--- config.mk ---
export PLATFORM = asap7
export DESIGN_NAME = sat_counter
export DESIGN_NICKNAME = d
export VERILOG_FILES = /design/src/rtl/sat_counter.sv
export SDC_FILE = /design/constraint.sdc
export NUM_CORES = 1
export LEC_CHECK = 0
export BUFFER_PORTS_ARGS = -buffer_cell BUFx2_ASAP7_75t_R
export CAP_MARGIN = 15
export CORE_MARGIN = 2.5
export CORE_UTILIZATION = 43
export CORNER = TC
export CTS_BUF_LIST = BUFx8_ASAP7_75t_R
export CTS_CLUSTER_SIZE = 16
export DETAILED_ROUTE_END_ITERATION = 10
export GPL_ROUTABILITY_DRIVEN = 0
export PLACE_DENSITY = 0.65
export REMOVE_ABC_BUFFERS = 1
export SYNTH_ARGS = -nofsm -noshare
export SYNTH_HDL_FRONTEND = slang
export SYNTH_SLANG_ARGS = --single-unit
--- constraint.sdc ---
# times in ps, capacitances in fF
create_clock -name clk -period 300 [get_ports clk]
set_input_delay 30 -clock clk [delete_from_list [all_inputs] [get_ports clk]]
set_output_delay 30 -clock clk [all_outputs]
set_load 3 [all_outputs]
--- src/rtl/sat_counter.sv ---
// rtl/sat_counter.sv - saturating event counter; clear wins but a same-cycle event still counts
module sat_counter #(
   parameter int WIDTH = 16
) (
   input  logic             clk,
   input  logic             rst,
   input  logic             clr,
   input  logic             inc,
   output logic [WIDTH-1:0] count
);

   always_ff @(posedge clk) begin
      if (!rst) begin
         count <= '0;
      end else if (clr) begin
         count <= WIDTH'(inc);
      end else if (inc && (count != '1)) begin
         count <= count + WIDTH'(1);
      end
   end

endmodule

=== Word-level counts from Yosys, hierarchy flattened ===
Cells that the tools add are included.

* Add/subtract/negate cells: 1
* Eq/ne operators: 1
* Muxes and demuxes: 2
* Bitwise logic cells: 1
* Reduce and logical (&&, ||, !) cells: 3

{| class="wikitable"
|+ Operators by type and width
! operator !! number
|-
| 16-bit by 1-bit adder with 16-bit output, second input constant || 1
|-
| 16-bit != test, second input constant || 1
|-
| 1-bit 2-to-1 mux || 2
|-
| 2-bit nonzero test || 1
|-
| 2-bit OR reduction || 1
|-
| 1-bit logical AND || 1
|-
| 1-bit NOT || 1
|}

* Flip-flop bits (word level): 16
* Input port bits: 4
* Output and inout bits: 16
* Word-level logic and storage cells: 10

=== Depth between registers and ports, before layout ===
Gate-level depths: netlist of the first run.

* Depth in word-level cells: 4
* Depth in mapped cells: 6
* Depth with buffers taken out: 4

=== Worst setup path before layout of the first run ===
OpenSTA, ideal clock, no wires.

* Path kind: reg-to-reg
* Start: reg count[11]
* End: reg count[1]
* Library setup time: 20.2 ps
* Arrival time: 241.4 ps
* Required time: 279.8 ps
* Setup slack: 38.5 ps
* Cell stages (with the launch flop): 6
* Buffers on the path: 1
* Period minus slack after synthesis: 261.5 ps
* Cell sequence: DFFHQNx1 > OR5x1 > OR4x1 > BUFx6f > NAND2x1 > AND3x2

* Longest elaborated chain between the ends: 2

{| class="wikitable"
|+ Ends and longest elaborated chain
! item !! RTL line !! source
|-
| start, declared || 9 || <nowiki>output logic [WIDTH-1:0] count</nowiki>
|-
| start signal, assigned || 16 || <nowiki>count <= WIDTH'(inc);</nowiki>
|-
| start signal, assigned || 18 || <nowiki>count <= count + WIDTH'(1);</nowiki>
|-
| 16-bit != test || 17 || <nowiki>end else if (inc && (count != '1)) begin</nowiki>
|-
| 1-bit logical AND || 17 ||
|}

No other way between the ends.
A chain may end at the register's enable or synchronous reset.

=== Final worst setup path of the first run ===
* Start: reg count[1]
* End: reg count[1]

* Longest elaborated chain between the ends: 2
* Elaborated cells on any way between the ends: 3
* Classes of those cells: add/sub (1); eq/ne (1); reduce/logical (1)

{| class="wikitable"
|+ Ends and longest elaborated chain
! item
|-
| parallel branches: the longest is 2 deep, another holds 16-bit by 1-bit adder with 16-bit output
|}

Parallel ways; which one is timed is not known.

==> results.tsv, run 1 <==
metric	value	unit
clock-root-buffer	BUFx8	
ioPinCount	20	
die_w	10.5	µm
detail_route.wl_per_cell	1.65	µm
setup_tns	0	ps
ys_warn_count	1	
hp-start	rst	
grt_overflow	0	
hold_class	input pin to register	
final_cell_area	16.2	µm²
yosys.area_share.simple	35.9	%
placed_cell_area	15.5	µm²
reg_top3	count: 16 flops	
track_usage	3.06	%
report.final.slew_viol_count	0	
synth_fa_ha_area_share	0	%
wl_m2	110	µm
die_h	10.5	µm
dr.max_layer_used	M5	
syn_inst	106	
clkSinkCount	16	
netlist_top_cells_area	DFFHQNx1, INVx1, AND3x1	
syn_area_per_cell	0.124	µm²
worst_pin_slew	99.8	ps
clkSlewWorstSetupHoldPaths	13	ps
num_rows	19	
cellPowerDensity	8580	mW/mm²
startpoint_type	register	
worst_slack	13.7	ps
cp_cell_sequence	OR5x1 > OR4x1 > NAND2x1 > AND3x2	
critPathKind	register to register	
wl_m4	23	µm
ant_nets	0	
slowest_delay	79	ps
core	28.0	µm²
hold_viol	0	
synth.distinct_cells	25	
crit_path_end_kind	register	
drv_cap	0	
fmax	3490	MHz
fin_nets	133	
finalCritPeriodShare	95.4	%
netlist_top_cells_count	INVx1, DFFHQNx1, AND3x1	
clk_latency	44	ps
top_register	count	
vias_per_cell	6.11	
pre_cts_ws	12.3	ps
grt_pass1_vias	957	
ir_drop	4.01	mV
ctsHoldBuffers	0	
drc	0	
firstDrtPassIters	2	
crit_fanout	11	
synth_top_area_share	35.6	%
synth_xor_area_share	0	%
vias	1014	
grt_setup_unrepaired	false	
diodes	0	
start_util	46.8	%
drive_above_1_share	34.4	%
synth_comb_area_leader	simple AND/OR/NAND/NOR gates	
cts_max_path_buffers	2	
dieArea	111	µm²
drt_iter0_drc	14	
period_needed	286	ps
ctsResizeCount	0	
routed-wl-m3	126	µm
synth_async_sr_flop_share	0	%
cts_tree	done	
critical_path.slowest_cell	OR4x1	
yosys.area.top_type	DFFHQNx1	
status	finished, final reports clean	
synthesis.area	13.1	µm²
skew	1.42	ps
startpoint	count[1]$_SDFFE_PP0P_	
grt_pass1_wl	442	µm
synth-seq-cells	16	
synth_compound_area_share	19.2	%
grt_max_degree	15	
portBuffers	19	
yosysMostFrequentCell	INVx1	
worstPathRequired	333	ps
synthFlopType	DFFHQNx1	
p_leak	14.7	nW
arrival	320	ps
cts_setup_buffers	0	
dpl.hpwl	216	µm
largest_reg_flops	16	
rr_startpoint	count[1]$_SDFFE_PP0P_	
maxSlewHeadroom	68.8	%
finalSetupViolations	0	
wl	274	µm
htreeDepth	1	
cts_made_buffers	3	
fin_hold_ws	20.5	ps
areaGrowthSynthToFinish	23.5	%
yosysSeqAreaShare	35.6	%
==> kinds of logic (layout without fill, tap and decap cells) <==
group	after synthesis	after routing
flops	16	16
compound gates	20	20
simple gates	47	47
buf+inv	23	45
==> area by class of cell <==
type,count,area [µm²]
Timing Repair Buffer,22,1.65
Tap cell,38,1.11
Clock buffer,4,0.700
Fill cell,148,11.8
Sequential cell,16,4.67
Multi-Input combinational cell,67,7.23
Inverter,19,0.831
==> critical path, delay by kind of cell, from the launching register on <==
family	cells	cell delay, ps
flip-flops	1	53
AND/OR/NAND/NOR	4	219
==> metrics by stage <==
stage                     total power (W)  util (%)  cells
final                            0.000139      57.8    166
after global placement          0.0000740      55.3    162
after detailed placement        0.0000740      55.3    162
after global routing             0.000142      57.8    166
after CTS                        0.000139      57.8    166
after floorplan                 0.0000715         -    102
==> metal layers <==
| metal | track usage (%) | up-vias |
|---|---|---|
| M1 | - | 417 |
| M2 | 6.32 | 543 |
| M3 | 5.52 | 39 |
| M4 | 2.03 | 15 |
| M5 | 1.18 | 0 |
| M6 | 0 | 0 |
| M7 | 0 | - |
==> cells in the final DEF, fill, tap and decap left out, types with 4 or more instances in the layout <==
cell type and count:
NAND2x1 5, OR3x1 7, BUFx2 19, DFFHQNx1 16
OA21x2 6, NOR3x1 4, AND3x1 9, BUFx8 4
OR4x1 4, AO21x1 4, INVx1 19
==> report_power, final <==
part	internal (W)	switching (W)
clock network	0.0000451	0.0000217
logic	0.00000278	0.00000486
registers	0.0000642	0.000000282
==> path summary, 6_finish.rpt <==
path / endpoint / slack [ps] / depth (start not counted)
setup / recovery: count[1]$_SDFFE_PP0P_ / 14 / 4
hold / removal: count[4]$_SDFFE_PP0P_ / 20 / 3
setup reg to reg: count[1]$_SDFFE_PP0P_ / 14 / 4
hold reg to reg: count[15]$_SDFFE_PP0P_ / 73 / 2
Note: power is estimated with default switching activity, not from simulation.
==> run 2: changes to the inputs <==
--- a/config.mk
+++ b/config.mk
@@ -14,7 +14,7 @@
 export CTS_CLUSTER_SIZE = 16
 export DETAILED_ROUTE_END_ITERATION = 10
 export GPL_ROUTABILITY_DRIVEN = 0
-export PLACE_DENSITY = 0.65
+export PLACE_DENSITY = 0.73
 export REMOVE_ABC_BUFFERS = 1
 export SYNTH_ARGS = -nofsm -noshare
 export SYNTH_HDL_FRONTEND = slang
==> run 2 against run 1 <==
Compared with the run above:
- first-iteration DRC count down 14%
- register-to-register slack better by 17 ps
- non-clock buffer count up 3
- critical path depth unchanged
- die area unchanged
==> results.tsv, run 2 (synthesis results as in run 1) <==
metric	value	unit	change
status	finished, final reports clean		unchanged
dpl.hpwl	223	µm	was 216 µm
htreeDepth	1		unchanged
grt_pass1_wl	441	µm	was 442 µm
report.final.slew_viol_count	0		unchanged
reg_top3	count: 16 flops		unchanged
die_h	10.5	µm	unchanged
hold_class	input pin to register		unchanged
die_w	10.5	µm	unchanged
ioPinCount	20		unchanged
cellPowerDensity	8410	mW/mm²	was 8580 mW/mm²
ant_nets	0		unchanged
areaGrowthSynthToFinish	25.5	%	was 23.5%
wl	275	µm	was 274 µm
ctsHoldBuffers	0		unchanged
cts_setup_buffers	0		unchanged
grt_overflow	0		unchanged
worst_pin_slew	98.1	ps	was 99.8 ps
arrival	303	ps	was 320 ps
portBuffers	19		unchanged
grt_setup_unrepaired	false		unchanged
drt_iter0_drc	12		was 14
clkSinkCount	16		unchanged
dr.max_layer_used	M5		unchanged
clock-root-buffer	BUFx8		unchanged
drc	0		unchanged
largest_reg_flops	16		unchanged
critPathKind	register to register		unchanged
fmax	3710	MHz	was 3490 MHz
cts_made_buffers	3		unchanged
num_rows	19		unchanged
worst_slack	30.6	ps	was 13.7 ps
worstPathRequired	333	ps	about the same
ir_drop	4.25	mV	was 4.01 mV
period_needed	269	ps	was 286 ps
clkSlewWorstSetupHoldPaths	14	ps	was 13 ps
routed-wl-m3	131	µm	was 126 µm
dieArea	111	µm²	unchanged
vias_per_cell	6.12		was 6.11
layout_common_cells	INVx1, BUFx2, DFFHQNx1		unchanged
cts_max_path_buffers	2		unchanged
drv_cap	0		unchanged
firstDrtPassIters	2		unchanged
skew	1.42	ps	about the same
fin_nets	136		was 133
finalSetupViolations	0		unchanged
cts_tree	done		unchanged
core	28.0	µm²	unchanged
postLayoutCoreUtil	58.8	%	was 57.8%
wl_m2	96	µm	was 110 µm
fin_hold_ws	20.7	ps	was 20.5 ps
setup_tns	0	ps	unchanged
clk_latency	44	ps	about the same
vias	1034		was 1014
wl_m4	37	µm	was 23 µm
crit_path_end_kind	register		unchanged
p_leak	15.3	nW	was 14.7 nW
grt_pass1_vias	963		was 957
fillCellCount	157		was 148
finalCritPeriodShare	89.8	%	was 95.4%
ctsResizeCount	0		unchanged
maxSlewHeadroom	69.4	%	was 68.8%
detail_route.wl_per_cell	1.63	µm	was 1.65 µm
track_usage	3.04	%	was 3.06%
drive_above_1_share	35.9	%	was 34.4%
grt_max_degree	15		unchanged
startpoint_type	register		unchanged
crit_fanout	11		unchanged
diodes	0		unchanged
start_util	46.8	%	unchanged
hold_viol	0		unchanged
total_power	0.000138	W	was 0.000139 W
pre_cts_ws	25.5	ps	was 12.3 ps
top_register	count		unchanged
[run 2: cell types whose count changed in the layout (fill, tap and decap cells not counted)]
cell,previous run,this run
BUFx3,3,6
[run 2: cell type report]
cell class	count	area, µm²	area share, %
clock buffer	4	0.700	4.26
multi-input combinational	67	7.23	44.0
tap	38	1.11	6.74
sequential	16	4.67	28.4
timing repair buffer	25	1.91	11.6
inverter	19	0.831	5.05
[run 2: path summary, 6_finish.rpt]
kind | start | end | slack [ps] | cells past startpoint
setup reg to reg | count[13]$_SDFFE_PP0P_ | count[1]$_SDFFE_PP0P_ | 31 | 4
setup / recovery | count[13]$_SDFFE_PP0P_ | count[1]$_SDFFE_PP0P_ | 31 | 4
hold reg to reg | count[15]$_SDFFE_PP0P_ | count[15]$_SDFFE_PP0P_ | 74 | 2
hold / removal | rst | count[4]$_SDFFE_PP0P_ | 21 | 3
[run 2: layer usage]
metal	track usage, %	up-vias
M5	1.29	0
M2	5.88	542
M7	0	-
M6	0	0
M4	1.93	9
M1	-	423
M3	5.82	60
[run 2: stage by stage]
| stage | instance area, µm² | cells |
|---|---|---|
| after floorplan | 12.7 | 102 |
| after global placement | 15.7 | 165 |
| after detailed placement | 15.7 | 165 |
| after CTS | 16.4 | 169 |
| after global routing | 16.4 | 169 |
| final | 16.4 | 169 |
[run 2: worst max-delay path, cell delays in order (launching register included)]
cell and delay, ps:
DFFHQNx1 60, OR5x1 54, OR4x1 75, NAND2x1 35, AND3x2 33
[run 2: where the power goes]
part,switching [W],internal (W),total [W]
clock network,0.0000212,0.0000450,0.0000663
logic,0.00000476,0.00000278,0.00000755
registers,0.000000292,0.0000642,0.0000645
total,0.0000263,0.000112,0.000138
==> run 3: changes to the inputs <==
--- a/config.mk
+++ b/config.mk
@@ -7,6 +7,8 @@
 export LEC_CHECK = 0
 export BUFFER_PORTS_ARGS = -buffer_cell BUFx2_ASAP7_75t_R
 export CAP_MARGIN = 15
+export CELL_PAD_IN_SITES_DETAIL_PLACEMENT = 0
+export CELL_PAD_IN_SITES_GLOBAL_PLACEMENT = 1
 export CORE_MARGIN = 2.5
 export CORE_UTILIZATION = 43
 export CORNER = TC
@@ -14,7 +16,7 @@
 export CTS_CLUSTER_SIZE = 16
 export DETAILED_ROUTE_END_ITERATION = 10
 export GPL_ROUTABILITY_DRIVEN = 0
-export PLACE_DENSITY = 0.73
+export PLACE_DENSITY_LB_ADDON = 0.1
 export REMOVE_ABC_BUFFERS = 1
 export SYNTH_ARGS = -nofsm -noshare
 export SYNTH_HDL_FRONTEND = slang
==> run 3 against run 2 <==
Compared with the run above:
- register-to-register slack about the same
- cell area decreased by 1.1%
- flip-flop and latch count stayed put
- wire length up 3.6%
==> results.tsv, run 3 (synthesis results as in run 1) <==
metric	value	unit	change
cts_max_path_buffers	2		unchanged
firstDrtPassIters	3		was 2
hp-start	rst		unchanged
ctsHoldBuffers	0		unchanged
track_usage	3.13	%	was 3.04%
rrSetupSlack	30	ps	was 31 ps
worstPathRequired	333	ps	about the same
setup_tns	0	ps	unchanged
period_needed	270	ps	was 269 ps
hold_viol	0		unchanged
grt_pass1_vias	957		was 963
slowest_delay	77	ps	was 75 ps
diodes	0		unchanged
wl	285	µm	was 275 µm
vias_per_cell	6.20		was 6.12
stdcell_count	168		was 169
startpoint_type	register		unchanged
clkSlewWorstSetupHoldPaths	14	ps	about the same
critical_path.slowest_cell	OR4x1		unchanged
grt_max_degree	15		unchanged
drive_above_1_share	35.4	%	was 35.9%
largest_reg_flops	16		unchanged
rr_startpoint	count[13]$_SDFFE_PP0P_		unchanged
report.final.slew_viol_count	0		unchanged
r2r_end	count[1]$_SDFFE_PP0P_		unchanged
wl_m4	35	µm	was 37 µm
drt_iter0_drc	38		was 12
drc	0		unchanged
grt_pass1_wl	451	µm	was 441 µm
wl_m2	114	µm	was 96 µm
layout_common_cells	INVx1, BUFx2, DFFHQNx1		unchanged
cts_tree	done		unchanged
ctsResizeCount	0		unchanged
finalSetupViolations	0		unchanged
reg_top3	count: 16 flops		unchanged
htreeDepth	1		unchanged
core	28.0	µm²	unchanged
cts_setup_buffers	0		unchanged
clk_latency	44	ps	about the same
p_leak	15.1	nW	was 15.3 nW
die_w	10.5	µm	unchanged
start_util	46.8	%	unchanged
areaGrowthSynthToFinish	24.1	%	was 25.5%
ir_drop	5.06	mV	was 4.25 mV
clock-root-buffer	BUFx8		unchanged
fmax	3710	MHz	about the same
ioPinCount	20		unchanged
crit_path_end_kind	register		unchanged
portBuffers	19		unchanged
fillCellCount	161		was 157
cellPowerDensity	7790	mW/mm²	was 8410 mW/mm²
vias	1042		was 1034
reg2reg_depth	4		unchanged
worst_pin_slew	102	ps	was 98.1 ps
grt_overflow	0		unchanged
cts_made_buffers	3		unchanged
arrival	303	ps	about the same
detail_route.wl_per_cell	1.70	µm	was 1.63 µm
cp_cell_sequence	OR5x1 > OR4x1 > NAND2x1 > AND3x2		unchanged
status	finished, final reports clean		unchanged
num_rows	19		unchanged
fin_nets	136		unchanged
skew	1.61	ps	was 1.42 ps
ant_nets	0		unchanged
grt_setup_unrepaired	false		unchanged
hold-path-endpoint	count[4]$_SDFFE_PP0P_		unchanged
total_power	0.000127	W	was 0.000138 W
place_inst	165		unchanged
clkSinkCount	16		unchanged
finalCritPeriodShare	89.9	%	was 89.8%
critPathKind	register to register		unchanged
dpl.hpwl	225	µm	was 223 µm
crit_fanout	11		unchanged
routed-wl-m3	128	µm	was 131 µm
drv_cap	0		unchanged
min_path_cells	3		unchanged
postLayoutCoreUtil	58.2	%	was 58.8%
top_register	count		unchanged
die_h	10.5	µm	unchanged
hold_class	input pin to register		unchanged
dieArea	111	µm²	unchanged
maxSlewHeadroom	68.0	%	was 69.4%
run 3: how the worst max path moves through the flow:
stage                                 from               endpoint  depth (start not counted)
floorplan           count[11]$_SDFFE_PP0P_  count[1]$_SDFFE_PP0P_                          4
global placement    count[13]$_SDFFE_PP0P_  count[1]$_SDFFE_PP0P_                          4
detailed placement  count[13]$_SDFFE_PP0P_  count[1]$_SDFFE_PP0P_                          4
CTS                 count[13]$_SDFFE_PP0P_  count[1]$_SDFFE_PP0P_                          4
global route         count[5]$_SDFFE_PP0P_  count[1]$_SDFFE_PP0P_                          4
finish              count[13]$_SDFFE_PP0P_  count[1]$_SDFFE_PP0P_                          4
run 3: report_power, final:
group          switching (W)  internal (W)   total [W]  leakage (nW)
clock              0.0000205     0.0000340   0.0000545         0.716
combinational     0.00000482    0.00000278  0.00000761          10.9
sequential       0.000000275     0.0000643   0.0000646          3.51
total              0.0000256      0.000101    0.000127          15.1
run 3: metrics by stage:
step	area [µm²]	hold WS, ps	setup slack (ps)
finish	16.3	23.0	30.2
global route	16.3	23.3	25.0
CTS	16.3	22.8	31.8
detailed placement	15.7	71.0	26.6
global placement	15.7	70.1	32.3
floorplan	12.7	41.7	20.2
run 3: per-layer routing:
metal  global-route usage, %  up-vias  part of all wire [%]
M4                      2.83       14                    12
M5                     0.624        0                   2.5
M3                      5.49       51                    45
M7                         0        -                     0
M2                      6.44      555                    40
M6                         0        0                     0
M1                         -      422                     -
run 3: cell type report:
cell class,instances,area [µm²],share of cell area (%)
well taps,38,1.11,6.81
flip-flops and latches,16,4.67,28.7
multi-input cells,67,7.23,44.4
inverters,19,0.831,5.11
repair buffers,25,1.91,11.7
clock buffers,3,0.525,3.23
run 3: critical path: cells and delay by family, from the launching register on:
family / cells / cell delay, ps
DFF: 1 / 59
and+or+nand+nor: 4 / 198
